This design was run with a modified .lib file in place of the original IHP SG13G2 PDK's. Gate delays, capacitances and power were changed (see the excerpt below), so these are not the results of the original IHP SG13G2. The PDK's .lef, .gds and wire RC files are unchanged.

File: config.mk
export PLATFORM = ihp-sg13g2
export DESIGN_NAME = riscv_v_bypass_pipe_flat
export DESIGN_NICKNAME = d
export VERILOG_FILES = /design/src/rtl/riscv_v_bypass_pipe_if.sv /design/src/rtl/riscv_v_bypass_pipe.sv /design/src/flat_wrapper.sv
export SDC_FILE = /design/constraint.sdc
export NUM_CORES = 2
export LEC_CHECK = 0
export ABC_AREA = 1
export BUFFER_PORTS_ARGS = -buffer_cell sg13g2_buf_1
export CAP_MARGIN = 0
export CORE_AREA = 17 17 399 402
export DETAILED_ROUTE_END_ITERATION = 7
export DIE_AREA = 0 0 416 419
export LIB_FILES = /design/modified/sg13g2_stdcell_typ_1p20V_25C.lib
export PLACE_DENSITY = 0.79
export SLEW_MARGIN = 20
export SYNTH_ARGS = -nofsm -noshare
export SYNTH_HDL_FRONTEND = slang
export SYNTH_SLANG_ARGS = --single-unit
File: constraint.sdc
create_clock -name clk -period 4.4 [get_ports clk]
set_input_delay 0.66 -clock clk [delete_from_list [all_inputs] [get_ports clk]]
set_output_delay 0.66 -clock clk [all_outputs]
set_load 0.02 [all_outputs]
File: src/rtl/riscv_v_bypass_pipe_if.sv
// rtl/riscv_v_bypass_pipe_if.sv - EXE write, late data, operand read and RF write signals of riscv_v_bypass_pipe
interface riscv_v_bypass_pipe_if #(
  parameter int DATA_WIDTH = 128,
  parameter int NUM_SRCS   = 3,
  parameter int ADDR_WIDTH = 5
);
  localparam int NB = DATA_WIDTH / 8;

  logic                           adv_i;
  logic                           wr_valid_exe_i;
  logic [ADDR_WIDTH-1:0]          wr_addr_exe_i;
  logic [NB-1:0]                  wr_be_exe_i;
  logic [DATA_WIDTH-1:0]          wr_data_exe_i;
  logic                           wr_rdy_exe_i;
  logic                           late_valid_i;
  logic [DATA_WIDTH-1:0]          late_data_i;
  logic [NUM_SRCS-1:0]            src_valid_i;
  logic [NUM_SRCS*ADDR_WIDTH-1:0] src_addr_i;
  logic [NUM_SRCS*DATA_WIDTH-1:0] src_rf_data_i;
  logic [NUM_SRCS*DATA_WIDTH-1:0] src_byp_o;
  logic                           hazard_o;
  logic [NB-1:0]                  rf_wr_en_o;
  logic [ADDR_WIDTH-1:0]          rf_wr_addr_o;
  logic [DATA_WIDTH-1:0]          rf_wr_data_o;
  logic                           err_o;

  modport master (
    output adv_i, wr_valid_exe_i, wr_addr_exe_i, wr_be_exe_i, wr_data_exe_i, wr_rdy_exe_i,
           late_valid_i, late_data_i, src_valid_i, src_addr_i, src_rf_data_i,
    input  src_byp_o, hazard_o, rf_wr_en_o, rf_wr_addr_o, rf_wr_data_o, err_o
  );

  modport slave (
    input  adv_i, wr_valid_exe_i, wr_addr_exe_i, wr_be_exe_i, wr_data_exe_i, wr_rdy_exe_i,
           late_valid_i, late_data_i, src_valid_i, src_addr_i, src_rf_data_i,
    output src_byp_o, hazard_o, rf_wr_en_o, rf_wr_addr_o, rf_wr_data_o, err_o
  );
endinterface

File: src/rtl/riscv_v_bypass_pipe.sv
// rtl/riscv_v_bypass_pipe.sv - vector writeback pipe with youngest-first per-byte forwarding
// RISCV_V_BYPASS_PERF_EN adds saturating forward/hazard cycle counters.
module riscv_v_bypass_pipe #(
  parameter int DATA_WIDTH = 128,
  parameter int NUM_SRCS   = 3,
  parameter int NUM_STAGES = 3,
  parameter int LATE_STAGE = 2,
  parameter int ADDR_WIDTH = 5
) (
  input  logic                  clk,
  input  logic                  rst_n,
  riscv_v_bypass_pipe_if.slave  bus
`ifdef RISCV_V_BYPASS_PERF_EN
  ,
  output logic [31:0]           perf_fwd_cnt_o,
  output logic [31:0]           perf_haz_cnt_o
`endif
);
  localparam int NB = DATA_WIDTH / 8;

  logic [NUM_STAGES:1]   vld_q, vld_d, rdy_q, rdy_d, eff_rdy;
  logic [ADDR_WIDTH-1:0] addr_q [1:NUM_STAGES];
  logic [ADDR_WIDTH-1:0] addr_d [1:NUM_STAGES];
  logic [NB-1:0]         be_q   [1:NUM_STAGES];
  logic [NB-1:0]         be_d   [1:NUM_STAGES];
  logic [DATA_WIDTH-1:0] data_q [1:NUM_STAGES];
  logic [DATA_WIDTH-1:0] data_d [1:NUM_STAGES];
  logic [DATA_WIDTH-1:0] eff_data [1:NUM_STAGES];
  logic                  late_fill, err_q, err_d, hazard, any_fwd;
  logic [NUM_SRCS*DATA_WIDTH-1:0] byp;

  assign late_fill = vld_q[LATE_STAGE] & ~rdy_q[LATE_STAGE] & bus.late_valid_i;

  // Effective view: the late-stage record looks ready as soon as its data shows up.
  always_comb begin
    for (int k = 1; k <= NUM_STAGES; k++) begin
      eff_rdy[k]  = rdy_q[k];
      eff_data[k] = data_q[k];
    end
    if (late_fill) begin
      eff_rdy[LATE_STAGE]  = 1'b1;
      eff_data[LATE_STAGE] = bus.late_data_i;
    end
  end

  always_comb begin
    for (int k = 1; k <= NUM_STAGES; k++) begin
      vld_d[k]  = vld_q[k];
      addr_d[k] = addr_q[k];
      be_d[k]   = be_q[k];
      data_d[k] = eff_data[k];
      rdy_d[k]  = eff_rdy[k];
    end
    if (bus.adv_i) begin
      vld_d[1]  = bus.wr_valid_exe_i;
      addr_d[1] = bus.wr_addr_exe_i;
      be_d[1]   = bus.wr_be_exe_i;
      data_d[1] = bus.wr_data_exe_i;
      rdy_d[1]  = bus.wr_rdy_exe_i;
      for (int k = 2; k <= NUM_STAGES; k++) begin
        vld_d[k]  = vld_q[k-1];
        addr_d[k] = addr_q[k-1];
        be_d[k]   = be_q[k-1];
        data_d[k] = eff_data[k-1];
        rdy_d[k]  = eff_rdy[k-1];
      end
    end
    err_d = err_q
          | (bus.adv_i & vld_q[LATE_STAGE] & ~eff_rdy[LATE_STAGE])
          | (bus.late_valid_i & ~(vld_q[LATE_STAGE] & ~rdy_q[LATE_STAGE]));
  end

  always_ff @(posedge clk or negedge rst_n) begin
    if (!rst_n) begin
      vld_q <= '0;
      rdy_q <= '0;
      err_q <= 1'b0;
      for (int k = 1; k <= NUM_STAGES; k++) begin
        addr_q[k] <= '0;
        be_q[k]   <= '0;
        data_q[k] <= '0;
      end
    end else begin
      vld_q <= vld_d;
      rdy_q <= rdy_d;
      err_q <= err_d;
      for (int k = 1; k <= NUM_STAGES; k++) begin
        addr_q[k] <= addr_d[k];
        be_q[k]   <= be_d[k];
        data_q[k] <= data_d[k];
      end
    end
  end

  // Oldest-to-youngest scan so the youngest matching stage overwrites each byte last.
  always_comb begin
    logic       hit;
    logic       sel_rdy;
    logic [7:0] sel_byte;
    byp      = '0;
    hazard   = 1'b0;
    any_fwd  = 1'b0;
    hit      = 1'b0;
    sel_rdy  = 1'b1;
    sel_byte = '0;
    for (int s = 0; s < NUM_SRCS; s++) begin
      for (int b = 0; b < NB; b++) begin
        hit      = 1'b0;
        sel_rdy  = 1'b1;
        sel_byte = bus.src_rf_data_i[(s*NB+b)*8 +: 8];
        for (int k = NUM_STAGES; k >= 1; k--) begin
          if (vld_q[k] && addr_q[k] == bus.src_addr_i[s*ADDR_WIDTH +: ADDR_WIDTH] && be_q[k][b]) begin
            hit      = 1'b1;
            sel_rdy  = eff_rdy[k];
            sel_byte = eff_data[k][b*8 +: 8];
          end
        end
        byp[(s*NB+b)*8 +: 8] = sel_byte;
        if (bus.src_valid_i[s] && hit) begin
          any_fwd = 1'b1;
          if (!sel_rdy) hazard = 1'b1;
        end
      end
    end
  end

  assign bus.src_byp_o    = byp;
  assign bus.hazard_o     = hazard;
  assign bus.err_o        = err_q;
  assign bus.rf_wr_en_o   = be_q[NUM_STAGES] & {NB{vld_q[NUM_STAGES] & bus.adv_i}};
  assign bus.rf_wr_addr_o = addr_q[NUM_STAGES];
  assign bus.rf_wr_data_o = data_q[NUM_STAGES];

`ifdef RISCV_V_BYPASS_PERF_EN
  logic [31:0] fwd_cnt_q, haz_cnt_q;

  always_ff @(posedge clk or negedge rst_n) begin
    if (!rst_n) begin
      fwd_cnt_q <= '0;
      haz_cnt_q <= '0;
    end else begin
      if (any_fwd && fwd_cnt_q != 32'hFFFF_FFFF) fwd_cnt_q <= fwd_cnt_q + 32'd1;
      if (hazard && haz_cnt_q != 32'hFFFF_FFFF) haz_cnt_q <= haz_cnt_q + 32'd1;
    end
  end

  assign perf_fwd_cnt_o = fwd_cnt_q;
  assign perf_haz_cnt_o = haz_cnt_q;
`endif
endmodule

File: src/flat_wrapper.sv
// flat-port wrapper written by rule: the top's interface ports become plain ports
module riscv_v_bypass_pipe_flat 
#(
  parameter int DATA_WIDTH = 128,
  parameter int NUM_SRCS   = 3,
  parameter int NUM_STAGES = 3,
  parameter int LATE_STAGE = 2,
  parameter int ADDR_WIDTH = 5
)
  (clk, rst_n, bus_adv_i, bus_wr_valid_exe_i, bus_wr_addr_exe_i, bus_wr_be_exe_i, bus_wr_data_exe_i, bus_wr_rdy_exe_i, bus_late_valid_i, bus_late_data_i, bus_src_valid_i, bus_src_addr_i, bus_src_rf_data_i, bus_src_byp_o, bus_hazard_o, bus_rf_wr_en_o, bus_rf_wr_addr_o, bus_rf_wr_data_o, bus_err_o);
  riscv_v_bypass_pipe_if #(.DATA_WIDTH(DATA_WIDTH), .NUM_SRCS(NUM_SRCS), .ADDR_WIDTH(ADDR_WIDTH)) bus_i ();
  input  logic clk;
  input  logic rst_n;
  input wire logic [$bits(bus_i.adv_i)-1:0] bus_adv_i;
  input wire logic [$bits(bus_i.wr_valid_exe_i)-1:0] bus_wr_valid_exe_i;
  input wire logic [$bits(bus_i.wr_addr_exe_i)-1:0] bus_wr_addr_exe_i;
  input wire logic [$bits(bus_i.wr_be_exe_i)-1:0] bus_wr_be_exe_i;
  input wire logic [$bits(bus_i.wr_data_exe_i)-1:0] bus_wr_data_exe_i;
  input wire logic [$bits(bus_i.wr_rdy_exe_i)-1:0] bus_wr_rdy_exe_i;
  input wire logic [$bits(bus_i.late_valid_i)-1:0] bus_late_valid_i;
  input wire logic [$bits(bus_i.late_data_i)-1:0] bus_late_data_i;
  input wire logic [$bits(bus_i.src_valid_i)-1:0] bus_src_valid_i;
  input wire logic [$bits(bus_i.src_addr_i)-1:0] bus_src_addr_i;
  input wire logic [$bits(bus_i.src_rf_data_i)-1:0] bus_src_rf_data_i;
  output wire logic [$bits(bus_i.src_byp_o)-1:0] bus_src_byp_o;
  output wire logic [$bits(bus_i.hazard_o)-1:0] bus_hazard_o;
  output wire logic [$bits(bus_i.rf_wr_en_o)-1:0] bus_rf_wr_en_o;
  output wire logic [$bits(bus_i.rf_wr_addr_o)-1:0] bus_rf_wr_addr_o;
  output wire logic [$bits(bus_i.rf_wr_data_o)-1:0] bus_rf_wr_data_o;
  output wire logic [$bits(bus_i.err_o)-1:0] bus_err_o;
  assign bus_i.adv_i = bus_adv_i;
  assign bus_i.wr_valid_exe_i = bus_wr_valid_exe_i;
  assign bus_i.wr_addr_exe_i = bus_wr_addr_exe_i;
  assign bus_i.wr_be_exe_i = bus_wr_be_exe_i;
  assign bus_i.wr_data_exe_i = bus_wr_data_exe_i;
  assign bus_i.wr_rdy_exe_i = bus_wr_rdy_exe_i;
  assign bus_i.late_valid_i = bus_late_valid_i;
  assign bus_i.late_data_i = bus_late_data_i;
  assign bus_i.src_valid_i = bus_src_valid_i;
  assign bus_i.src_addr_i = bus_src_addr_i;
  assign bus_i.src_rf_data_i = bus_src_rf_data_i;
  assign bus_src_byp_o = bus_i.src_byp_o;
  assign bus_hazard_o = bus_i.hazard_o;
  assign bus_rf_wr_en_o = bus_i.rf_wr_en_o;
  assign bus_rf_wr_addr_o = bus_i.rf_wr_addr_o;
  assign bus_rf_wr_data_o = bus_i.rf_wr_data_o;
  assign bus_err_o = bus_i.err_o;
  riscv_v_bypass_pipe #(.DATA_WIDTH(DATA_WIDTH), .NUM_SRCS(NUM_SRCS), .NUM_STAGES(NUM_STAGES), .LATE_STAGE(LATE_STAGE), .ADDR_WIDTH(ADDR_WIDTH)) u_core (.clk(clk), .rst_n(rst_n), .bus(bus_i));
endmodule
File: ihp-sg13g2_excerpts/config.mk
# Excerpt of ihp-sg13g2/config.mk
# A value set with ?= is a default, which the design's own settings replace.
export DONT_USE_CELLS += \
sg13g2_lgcp_1 \
sg13g2_sighold \
sg13g2_slgcp_1 \
sg13g2_dfrbp_2
export MIN_ROUTING_LAYER    ?= Metal2
export MAX_ROUTING_LAYER    ?= Metal5
File: ihp-sg13g2_excerpts/tech.lef
# Excerpt of ihp-sg13g2/lef/sg13g2_tech.lef
LAYER Metal1
  TYPE ROUTING ;
  DIRECTION HORIZONTAL ;
  PITCH 0.42 ;
  WIDTH 0.16 ;
END Metal1
LAYER Metal2
  TYPE ROUTING ;
  DIRECTION VERTICAL ;
  PITCH 0.48 ;
  WIDTH 0.20 ;
END Metal2
LAYER Metal3
  TYPE ROUTING ;
  DIRECTION HORIZONTAL ;
  PITCH 0.42 ;
  WIDTH 0.20 ;
END Metal3
LAYER Metal4
  TYPE ROUTING ;
  DIRECTION VERTICAL ;
  PITCH 0.48 ;
  WIDTH 0.20 ;
END Metal4
LAYER Metal5
  TYPE ROUTING ;
  DIRECTION HORIZONTAL ;
  PITCH 0.42 ;
  WIDTH 0.20 ;
END Metal5
# Excerpt of ihp-sg13g2/lef/sg13g2_stdcell.lef
SITE CoreSite
  CLASS CORE ;
  SIZE 0.48 BY 3.78 ;
END CoreSite
File: ihp-sg13g2_excerpts/setRC.tcl
# Excerpt of ihp-sg13g2/setRC.tcl
# kohm/um and pF/um, for estimates until the routed wires are extracted.
set_layer_rc -layer Metal2 -resistance 2.53519E-03 -capacitance 1.69121E-04
set_layer_rc -layer Metal3 -resistance 1.54329E-03 -capacitance 1.82832E-04
set_layer_rc -layer Metal4 -resistance 6.31424E-04 -capacitance 1.66454E-04
set_layer_rc -layer Metal5 -resistance 6.84051E-04 -capacitance 8.57431E-05
set_wire_rc -signal -resistance 2.07259E-03 -capacitance 1.73072E-04
set_wire_rc -clock -resistance 2.48603E-03 -capacitance 1.44812E-04
File: ihp-sg13g2_excerpts/modified/cells.lib
/* modified .lib: these are not the original PDK's values */
/* Excerpt of the modified library that the flow read. Cells: for some kinds of gate, the type with
   the most instances after synthesis. It also covers part of the worst setup path after layout.
   Some of that path's arcs have their delay table, with only the index points near the path's slews
   and loads. Where several tables fit an arc's edges, the slowest sets its delay; tables that set
   no delay on this path are left out. The other tables are samples, cut to their first index
   points. Other cells, attributes and tables are omitted. */
/* /design/modified/sg13g2_stdcell_typ_1p20V_25C.lib (modified) */
library (sg13g2_stdcell_typ_1p20V_25C) {
  delay_model : table_lookup;
  capacitive_load_unit (1,pf);
  leakage_power_unit : "1pW";
  time_unit : "1ns";
  voltage_unit : "1V";
  input_threshold_pct_fall : 50;
  input_threshold_pct_rise : 50;
  nom_voltage : 1.2;
  output_threshold_pct_fall : 50;
  output_threshold_pct_rise : 50;
  slew_lower_threshold_pct_fall : 20;
  slew_lower_threshold_pct_rise : 20;
  slew_upper_threshold_pct_fall : 80;
  slew_upper_threshold_pct_rise : 80;
  power_lut_template (POWER_7x7ds1) {
    variable_1 : input_transition_time;
    variable_2 : total_output_net_capacitance;
  }
  lu_table_template (TIMING_DELAY_7x7ds1) {
    variable_1 : input_net_transition;
    variable_2 : total_output_net_capacitance;
  }
  power_lut_template (passive_POWER_7x1ds1) {
    variable_1 : input_transition_time;
  }
  cell (sg13g2_a21oi_1) {
    area : 9.072;
    cell_leakage_power : 121.346;
    pin (Y) {
      direction : "output";
      function : "!((A1*A2)+B1)";
      max_capacitance : 0.3;
      internal_power () {
        related_pin : "B1";
        rise_power (POWER_7x7ds1) {
          index_1 ("0.0186, 0.0966");
          index_2 ("0.001, 0.0234, 0.039");
          values ( \
            "0.00337331, 0.00404636, 0.00398427", \
            "0.0032839, 0.00367202, 0.00374426" \
          );
        }
      }
    }
    pin (A1) {
      direction : "input";
      capacitance : 0.00337559;
    }
    pin (A2) {
      direction : "input";
      capacitance : 0.00341543;
    }
    pin (B1) {
      direction : "input";
      capacitance : 0.00322368;
    }
  }
  cell (sg13g2_a22oi_1) {
    area : 10.8486;
    pin (Y) {
      direction : "output";
      function : "!((A1*A2)+(B1*B2))";
      max_capacitance : 0.3;
      timing () {
        related_pin : "B2";
        timing_sense : negative_unate;
        timing_type : combinational;
        when : "(A1 * !A2)";
        cell_rise (TIMING_DELAY_7x7ds1) {
          index_1 ("0.0186, 0.0966, 0.174, 0.3294");
          index_2 ("0.001, 0.0234, 0.039");
          values ( \
            "0.0498543, 0.184918, 0.276765", \
            "0.0782527, 0.220986, 0.313189", \
            "0.0962881, 0.255376, 0.348504", \
            "0.120655, 0.316463, 0.418219" \
          );
        }
      }
    }
    pin (A1) {
      direction : "input";
      capacitance : 0.00347604;
    }
    pin (A2) {
      direction : "input";
      capacitance : 0.00346717;
    }
    pin (B1) {
      direction : "input";
      capacitance : 0.00340241;
    }
    pin (B2) {
      direction : "input";
      capacitance : 0.00337724;
    }
  }
  cell (sg13g2_buf_1) {
    area : 7.2576;
    cell_leakage_power : 75.0156;
    pin (X) {
      direction : "output";
      function : "A";
      max_capacitance : 0.3;
      timing () {
        related_pin : "A";
        timing_sense : positive_unate;
        timing_type : combinational;
        cell_fall (TIMING_DELAY_7x7ds1) {
          index_1 ("0.0186, 0.0966");
          index_2 ("0.001, 0.0234");
          values ( \
            "0.0458475, 0.0938652", \
            "0.0743687, 0.123658" \
          );
        }
      }
    }
    pin (A) {
      direction : "input";
      capacitance : 0.00269343;
    }
  }
  cell (sg13g2_dfrbpq_1) {
    area : 48.9888;
    cell_leakage_power : 556.462;
    pin (Q) {
      direction : "output";
      function : "IQ";
      max_capacitance : 0.3;
      timing () {
        related_pin : "CLK";
        timing_sense : non_unate;
        timing_type : rising_edge;
        cell_rise (TIMING_DELAY_7x7ds1) {
          index_1 ("0.0186, 0.0966");
          index_2 ("0.001, 0.0234, 0.039");
          values ( \
            "0.175069, 0.248143, 0.296657", \
            "0.217149, 0.290866, 0.33951" \
          );
        }
      }
    }
    pin (CLK) {
      direction : "input";
      capacitance : 0.00304665;
      internal_power () {
        rise_power (passive_POWER_7x1ds1) {
          index_1 ("0.0186, 0.0966");
          values ( \
            "0.0148027, 0.0142851" \
          );
        }
      }
    }
    pin (D) {
      direction : "input";
      capacitance : 0.00156158;
    }
    pin (RESET_B) {
      direction : "input";
      capacitance : 0.00559533;
    }
    ff (IQ,IQN) {
      clear : "RESET_B'";
      clocked_on : "CLK";
      next_state : "D";
    }
  }
  cell (sg13g2_inv_1) {
    area : 5.4432;
    cell_leakage_power : 56.0728;
    pin (Y) {
      direction : "output";
      function : "!(A)";
      max_capacitance : 0.3;
    }
    pin (A) {
      direction : "input";
      capacitance : 0.0025807;
    }
  }
  cell (sg13g2_inv_2) {
    area : 7.2576;
    pin (Y) {
      direction : "output";
      function : "!(A)";
      max_capacitance : 0.6;
      timing () {
        related_pin : "A";
        timing_sense : negative_unate;
        timing_type : combinational;
        cell_fall (TIMING_DELAY_7x7ds1) {
          index_1 ("0.174, 0.3294, 0.6408");
          index_2 ("0.001, 0.0468");
          values ( \
            "0.0425326, 0.149678", \
            "0.0533935, 0.199857", \
            "0.0681084, 0.274012" \
          );
        }
      }
    }
    pin (A) {
      direction : "input";
      capacitance : 0.00510739;
    }
  }
  cell (sg13g2_mux2_1) {
    area : 18.144;
    cell_leakage_power : 226.632;
    pin (X) {
      direction : "output";
      function : "(!S*A0)+(S*A1)";
      max_capacitance : 0.3;
      timing () {
        related_pin : "A0";
        timing_sense : positive_unate;
        timing_type : combinational;
        cell_rise (TIMING_DELAY_7x7ds1) {
          index_1 ("0.0186, 0.0966");
          index_2 ("0.001, 0.0234, 0.039");
          values ( \
            "0.109645, 0.207655, 0.269261", \
            "0.158932, 0.257404, 0.319144" \
          );
        }
      }
    }
    pin (A0) {
      direction : "input";
      capacitance : 0.00322544;
    }
    pin (A1) {
      direction : "input";
      capacitance : 0.00334615;
    }
    pin (S) {
      direction : "input";
      capacitance : 0.00585836;
    }
  }
  cell (sg13g2_nand2_1) {
    area : 7.2576;
    cell_leakage_power : 64.9965;
    pin (Y) {
      direction : "output";
      function : "!(A*B)";
      max_capacitance : 0.3;
      timing () {
        related_pin : "B";
        timing_sense : negative_unate;
        timing_type : combinational;
        cell_fall (TIMING_DELAY_7x7ds1) {
          index_1 ("0.174, 0.3294");
          index_2 ("0.039, 0.0648");
          values ( \
            "0.248162, 0.348711", \
            "0.304272, 0.411899" \
          );
        }
      }
    }
    pin (A) {
      direction : "input";
      capacitance : 0.00259734;
    }
    pin (B) {
      direction : "input";
      capacitance : 0.00268031;
    }
  }
  cell (sg13g2_nor2_1) {
    area : 7.2576;
    cell_leakage_power : 79.6066;
    pin (Y) {
      direction : "output";
      function : "!(A+B)";
      max_capacitance : 0.3;
      timing () {
        related_pin : "B";
        timing_sense : negative_unate;
        timing_type : combinational;
        cell_rise (TIMING_DELAY_7x7ds1) {
          index_1 ("0.3294, 0.6408");
          index_2 ("0.001, 0.0234");
          values ( \
            "0.0770322, 0.259482", \
            "0.0970094, 0.33674" \
          );
        }
      }
    }
    pin (A) {
      direction : "input";
      capacitance : 0.00270621;
    }
    pin (B) {
      direction : "input";
      capacitance : 0.00259796;
    }
  }
  cell (sg13g2_o21ai_1) {
    area : 9.072;
    cell_leakage_power : 65.8528;
    pin (Y) {
      direction : "output";
      function : "!((A1+A2)*B1)";
      max_capacitance : 0.3;
      timing () {
        related_pin : "A1";
        timing_sense : negative_unate;
        timing_type : combinational;
        cell_fall (TIMING_DELAY_7x7ds1) {
          index_1 ("0.0186, 0.0966, 0.174");
          index_2 ("0.001, 0.0234");
          values ( \
            "0.0514404, 0.156936", \
            "0.0812655, 0.195976", \
            "0.0997735, 0.228991" \
          );
        }
      }
      internal_power () {
        related_pin : "B1";
        rise_power (POWER_7x7ds1) {
          index_1 ("0.0186, 0.0966");
          index_2 ("0.001, 0.0234");
          values ( \
            "0.00188149, 0.00245205", \
            "0.0017111, 0.00218983" \
          );
        }
      }
    }
    pin (A1) {
      direction : "input";
      capacitance : 0.0028321;
    }
    pin (A2) {
      direction : "input";
      capacitance : 0.0028061;
    }
    pin (B1) {
      direction : "input";
      capacitance : 0.00269609;
    }
  }
  cell (sg13g2_xnor2_1) {
    area : 14.5152;
    cell_leakage_power : 188.924;
    pin (Y) {
      direction : "output";
      function : "!(A^B)";
      max_capacitance : 0.3;
      timing () {
        related_pin : "A";
        timing_sense : non_unate;
        timing_type : combinational;
        cell_rise (TIMING_DELAY_7x7ds1) {
          index_1 ("0.0186, 0.0966, 0.174");
          index_2 ("0.001, 0.0234, 0.039");
          values ( \
            "0.0582038, 0.199464, 0.295691", \
            "0.0876734, 0.233884, 0.330501", \
            "0.105981, 0.263613, 0.361064" \
          );
        }
      }
    }
    pin (A) {
      direction : "input";
      capacitance : 0.00466609;
    }
    pin (B) {
      direction : "input";
      capacitance : 0.0042233;
    }
  }
}
# results with the modified .lib
# == After elaboration in Yosys (flattened, before gate mapping) ==
# Cells that the tools add are included.
# op_classes
n_reduce_logical,201
eq_ne,9
bitwise,12
n_mux,532
# ops
operator,n
8-bit two-way mux,144
1-bit two-way mux,385
256-bit two-way mux,1
1-bit logical AND,201
128-bit two-way mux,1
5-bit == test,9
16-bit bitwise AND,1
1-bit bitwise AND,6
1-bit NOT,3
2-bit two-way mux,1
1-bit bitwise OR,2
# totals
ff_bits,454
out_inout_bits,535
word_cells,767

# == Logic depth before layout (Yosys ltp) ==
# logic_depth
depth_word,102
mapped_depth,22
depth_no_buf,19

# == Worst setup path after synthesis ==
# No wires, ideal clock.
# synth_path
path_type,in2out
startpoint,in bus_src_addr_i[13]
endpoint,out bus_hazard_o
n_path_buf,4
stages,20
t_arrival_ns,1.710
path_slack_ns,2.030
path_cell_list,buf_16 > xnor2_1 > nand2_2 > nor2_2 > buf_8 > nand2_2 > nor2_2 > buf_8 > nor2_2 > buf_8 > nor2_2 > nand2_2 > nand2_2 > nand2_2 > nor2_2 > nand2_2 > nor2_2 > nor2b_2 > nor2_2 > nand2_2
# synth_between
elab_chain_len,38
word_cells_on_any_way,198
# synth_rtl
item,line,text
from (decl),flat_wrapper.sv:23,input wire logic [$bits(bus_i.src_addr_i)-1:0] bus_src_addr_i;
5-bit == test,riscv_v_bypass_pipe.sv:112,if (vld_q[k] && addr_q[k] == bus.src_addr_i[s*ADDR_WIDTH +: ADDR_WIDTH] && be_q[k][b]) begin
1-bit logical AND (2 in a row),riscv_v_bypass_pipe.sv:112,
1-bit two-way mux (3 in a row),riscv_v_bypass_pipe.sv:112,
1-bit two-way mux / 1-bit logical AND (equally long branches),"riscv_v_bypass_pipe.sv:121, riscv_v_bypass_pipe.sv:119",
1-bit two-way mux,riscv_v_bypass_pipe.sv:119,if (bus.src_valid_i[s] && hit) begin
1-bit two-way mux,riscv_v_bypass_pipe.sv:121,if (!sel_rdy) hazard = 1'b1;
1-bit two-way mux,riscv_v_bypass_pipe.sv:119,
1-bit two-way mux,riscv_v_bypass_pipe.sv:121,
[... 19 more ...],-,
1-bit two-way mux,riscv_v_bypass_pipe.sv:121,
1-bit two-way mux,riscv_v_bypass_pipe.sv:119,
1-bit two-way mux,riscv_v_bypass_pipe.sv:121,
1-bit two-way mux,riscv_v_bypass_pipe.sv:119,
1-bit two-way mux,riscv_v_bypass_pipe.sv:121,
1-bit two-way mux,riscv_v_bypass_pipe.sv:119,
1-bit two-way mux,riscv_v_bypass_pipe.sv:121,
1-bit two-way mux (*),riscv_v_bypass_pipe.sv:119,
to (decl),flat_wrapper.sv:26,output wire logic [$bits(bus_i.hazard_o)-1:0] bus_hazard_o;
# Every way passes the cells marked *; elsewhere a longest branch is shown, timed or not.

# == Worst setup path after layout ==
# layout_path
startpoint,in bus_src_addr_i[10]
endpoint,out bus_src_byp_o[256]
# layout_between
elab_chain_len,6
word_cells_on_any_way,12
# layout_rtl
item,line,text
5-bit == test,riscv_v_bypass_pipe.sv:112,
1-bit logical AND (2 in a row),riscv_v_bypass_pipe.sv:112,
8-bit two-way mux (2 in a row),riscv_v_bypass_pipe.sv:112,
8-bit two-way mux (*),riscv_v_bypass_pipe.sv:112,
to (decl),flat_wrapper.sv:25,output wire logic [$bits(bus_i.src_byp_o)-1:0] bus_src_byp_o;
# Marks and branches as above.

# == Cells and area after synthesis, for the excerpt's cell types ==
# synth_cell_usage
cell,n,total_area_um2
nand2_1,680,4935.2
a21oi_1,657,5960.3
nor2_1,655,4753.7
o21ai_1,563,5107.5
inv_1,485,2640.0
dfrbpq_1,454,22240.9
buf_1,357,2591.0
a22oi_1,161,1746.6
inv_2,69,500.8
mux2_1,34,616.9
xnor2_1,13,188.7
types not in the excerpt (21),1136,12920.3
all cells,5264,64201.9

# == Cell delays on the worst setup path of the routed design ==
# Loads are pin plus wire capacitance. Wire resistance can move a delay away from a plain table lookup.
# layout_launch
path_type,in2out
input_arrival_ns,0.6600
# layout_path_arcs
cell,pins,edges,input_wire_delay_ns,input_slew_ns,output_load_pF,arc_delay_ns,out_arrival_ns
buf_1,A to X,rise to rise,0.0007,0.0014,0.0347,0.1206,0.7814
o21ai_1,A1 to Y,rise to fall,0.0010,0.1277,0.0042,0.1060,0.8883
nor2_1,A to Y,fall to rise,0.0000,0.0659,0.0241,0.1721,1.0604
nand2_1,B to Y,rise to fall,0.0003,0.1850,0.0607,0.3359,1.3966
nor2_1,B to Y,fall to rise,0.0022,0.3302,0.0116,0.1630,1.5619
buf_1,A to X,rise to rise,0.0001,0.1396,0.0688,0.2485,1.8104
inv_2,A to Y,rise to fall,0.0032,0.2474,0.0136,0.0821,1.8957
buf_1,A to X,fall to fall,0.0001,0.0600,0.0232,0.1091,2.0049
o21ai_1,A2 to Y,fall to rise,0.0002,0.0685,0.0235,0.2655,2.2705
nand2_1,A to Y,rise to fall,0.0011,0.2851,0.0146,0.1666,2.4382
a22oi_1,B2 to Y,fall to rise,0.0003,0.1332,0.0190,0.2078,2.6462
buf_1,A to X,rise to rise,0.0005,0.1964,0.0248,0.1557,2.8024
# layout_capture
t_arrival_ns,2.8028
t_required_ns,3.7400
path_slack_ns,0.9372

# results with the modified .lib
==> implementation parameters <==
Parameter                              Value

Floorplan
  Die Ht    419 microns
  Die ar.    roughly 0.17 sq mm
  Placeable core region    around 0.15 sq mm
  Horiz. Die Dim    approximately 420 microns
  Row Count    101
  Initial core utilization    between 40% and 50%
  I/O pin count    about 1200
  Tap Cells    0

Power
  Sequential share of power    between 50 and 60%
  NetSw    around 3.6 mW
  Power share of the combinational group    ~17%
  Total power divided by cell area    between 200 and 250 mW/mm^2
  Part of the power in the clock network    between 20 and 30%
  Static leakage    3716 nW
  Internal power summed over all cells    12.28 mW
  Switching fraction of total power    ~23%
  Peak supply drop    6.328 mV

STA
  Slew of the pin with the lowest slew margin    0.6926 ns
  Maximum frequency from static timing analysis    between 200 and 300 MHz
  Final count of hold timing violations    0
  Total Negative Setup Slacks    0 ns
  Final cycle utilization of the critical path    roughly four fifths
  Max Transition Viols Final    0
  Worst Hold Margin    roughly 0.32 ns
  Crit path time final    between 3 and 4 ns
  Setup repair after global routing missed its margin    no
  Clock Skews    around 0.020 ns
  Final Setup Violations    0
  Pins over their fanout limit    1
  Tightest slew margin relative to the limit    72.38%

Critical path
  Critical Path AT    2.80 ns
  Largest fanout of any net on the critical path    8
  Worst flop-to-flop path endpoint    u_core.data_q[204]
  Worst EP required    3.74 ns
  Startpoint-to-endpoint class of the critical path    input pin to output port
  Worst R2R Start    u_core.vld_q[2]
  Nature of the critical path endpoint    output port
  R2R setup slack    about 2.4 ns
  Startpoint type of the worst setup path    input pin
  Worst reg2reg path depth    10

Global route
  GRT Total Usage    about 17%
  Pin count of the biggest net entering global routing    17
  Antenna violations before repair    4
  Global-route wire length before repair    between 300 and 400 mm
  Via count of the first global-routing pass    slightly below 40000
  Congestion Overflow GR    0

Synthesis
  Post-synthesis share of cell area spent on and, or, nand and nor gates    between 20% and 30%
  Main combinational cell family by area after synthesis    simple AND/OR/NAND/NOR gates
  Xor/xnor share of the synthesized area    less than 1%
  Post-synthesis sequential area ratio    34.64%
  Complex-gate fraction of the synthesized area    a little over a fifth
  Register bit count reported by yosys    454
  Synthesis warning total    1
  Synthesized instance count    about 5300
  Avg Inst Size Synth    approximately 12 sq um
  Synthesized net count    5949
  Area of the mapped netlist    ~0.064 sq mm
  Number of distinct library cells after synthesis    32
  Share of cell area taken by muxes after synthesis    less than 1%

Clocking
  Clock tree from TritonCTS    done
  Count of buffers added by post-CTS timing repair for setup    0
  Maximum level of the CTS H-tree    4
  Cts bufs inserted    74
  CTS sink count    454
  Clock slew at reported path FFs    roughly 0.020 ns
  Root buffer cell    buf_16
  Maximum root-to-sink buffer count    3
  Post-CTS sizing    0
  Post-cts hold buffer count    0
  Clock latency reported for the late side of the worst-skew pair    about 0.31 ns

Hold path
  Type of the worst min-delay path    flip-flop to flip-flop
  Number of cells traversed by the worst hold path    2
  Worst hold path startpoint    u_core.data_q[351]
  End point of the worst hold path    u_core.data_q[223]

Cells and area
  Area growth from synthesis to layout    14.89%
  Antenna diodes    0
  Final instance area    0.07377 sq mm
  Post-layout util    slightly above 50%
  Share of post-route cells with drive strength above 1    ~5.9%
  Final net count    a little over 7000
  Number of filler instances in the final layout    8842
  Final cell count without fillers    6416

Detailed routing
  Vias/cell    about 6.6
  Average wire length per cell after detail routing    between 30 and 40 microns
  Final wirelength    approximately 240 mm
  Overall via count from detail_route    roughly 42000
  Detailed-router iteration count before antenna repair    6
  # DRC    0
  Initial drt markers    3908
  Number of antenna-violating nets in the routed design    0

Placed design
  Total placed instance area    ~0.070 sq mm
  HPWL after detailed placement    between 200 and 250 mm
  Placed insts    approximately 6300
  Buffers on Ports    between 1000 and 1500
  RePlAce Congestion    approximately 0.65

Outcome
  Status    complete, but fails checks
  Violations in the final reports    max-fanout violations

Flow run
  Maxcap violations    0
[kinds of logic (layout without fill, tap and decap cells)]
| group | Yosys count | after routing |
|---|---|---|
| AO/OA/AOI/OAI | 1465 | 1465 |
| AND/OR/NAND/NOR | 2109 | 2109 |
| XOR/XNOR | 23 | 23 |
| flip-flops | 454 | 454 |
| multiplexers | 34 | 34 |
| buffers and inverters | 1179 | 2331 |
[sequential cells by signal (all words and copies together), names as in the netlist]
signal / count
u_core.rdy_q: 3
u_core.addr_q: 10
u_core.be_q: 48
u_core.data_q: 256
u_core.bus.rf_wr_addr_o: 5
u_core.bus.err_o: 1
u_core.vld_q: 3
u_core.bus.rf_wr_data_o: 128
[critical path, stage by stage]
cell	delay, ns
buf_1	0.12
o21ai_1	0.11
nor2_1	0.17
nand2_1	0.34
nor2_1	0.16
buf_1	0.25
inv_2	0.08
buf_1	0.11
o21ai_1	0.27
nand2_1	0.17
a22oi_1	0.21
buf_1	0.16
[power by group through the flow]
stage	Clock, mW	Combinational, mW	Sequential, mW
after global placement	0	2.62	8.46
after floorplan	0	1.83	8.32
after CTS	4.72	2.67	8.43
after global routing	4.88	2.92	8.48
after detailed placement	0	2.66	8.47
final	4.72	2.71	8.44
[per-stage QoR]
step / total power, mW / setup slack (ns)
3_5_place_dp: 11.13 / 0.9021
2_1_floorplan: 10.14 / 2.030
3_3_place_gp: 11.08 / 0.9415
5_1_grt: 16.28 / 0.6968
4_1_cts: 15.83 / 0.9019
6_report: 15.87 / 0.9372
[worst max-delay path by stage]
| stage | start | endpoint | slack (ns) | cells past startpoint |
|---|---|---|---|---|
| 2_1_floorplan | bus_src_addr_i[13] | bus_hazard_o | 2.03 | 20 |
| 3_3_place_gp | bus_src_addr_i[10] | bus_src_byp_o[256] | 0.94 | 12 |
| 3_5_place_dp | bus_src_addr_i[7] | bus_src_byp_o[239] | 0.90 | 15 |
| 4_1_cts | bus_src_addr_i[7] | bus_src_byp_o[239] | 0.90 | 15 |
| 5_1_grt | bus_src_addr_i[7] | bus_src_byp_o[239] | 0.70 | 15 |
| 6_report | bus_src_addr_i[10] | bus_src_byp_o[256] | 0.94 | 12 |
[per-layer routing]
layer   vias up  share of wire, %  routed length (microns)  track usage, %
Metal3     2824                46                   110600           28.45
Metal4      186               8.9                    21230           1.426
Metal1    19530                 -                        -               -
Metal2    19590                44                   104700           38.08
Metal5        -               1.2                     2835          0.4519
[cells in the mapped netlist, drive strengths merged]
cell type  number  area share (%)
o21ai         563             8.0
xnor2          13            0.29
a21oi         658             9.3
a22oi         161             2.7
a21o           40            0.79
nor2b          51            0.75
buf           588             9.6
nand3b         25            0.49
nor2          727             8.6
nand3         221             3.1
a221oi         43            0.97
mux2           34            0.96
xor2           10            0.23
nand2         748             8.8
dfrbpq        454              35
inv           591             5.6
nand4           4           0.068
nor3           13            0.23
nand2b        320             4.8
[area by class of cell]
type	instances	area (sq um)	area share, %
clock inverter	1	7.258	0.009838
clock buffer	81	3674	4.981
timing repair buffer	1658	12050	16.33
sequential	454	22240	30.15
multi-input combinational	3631	32230	43.69
inverter	591	3573	4.843
[cell usage in the layout, fill, tap and decap left out, types with 81 or more instances in the layout]
master and n:
buf_1 1654, nand2_1 680, a21oi_1 657, nor2_1 655, o21ai_1 563, inv_1 485, dfrbpq_1 454, nand2b_1 283
nand3_1 221, a22oi_1 161, buf_16 81
(Power assumes the default switching activity.)
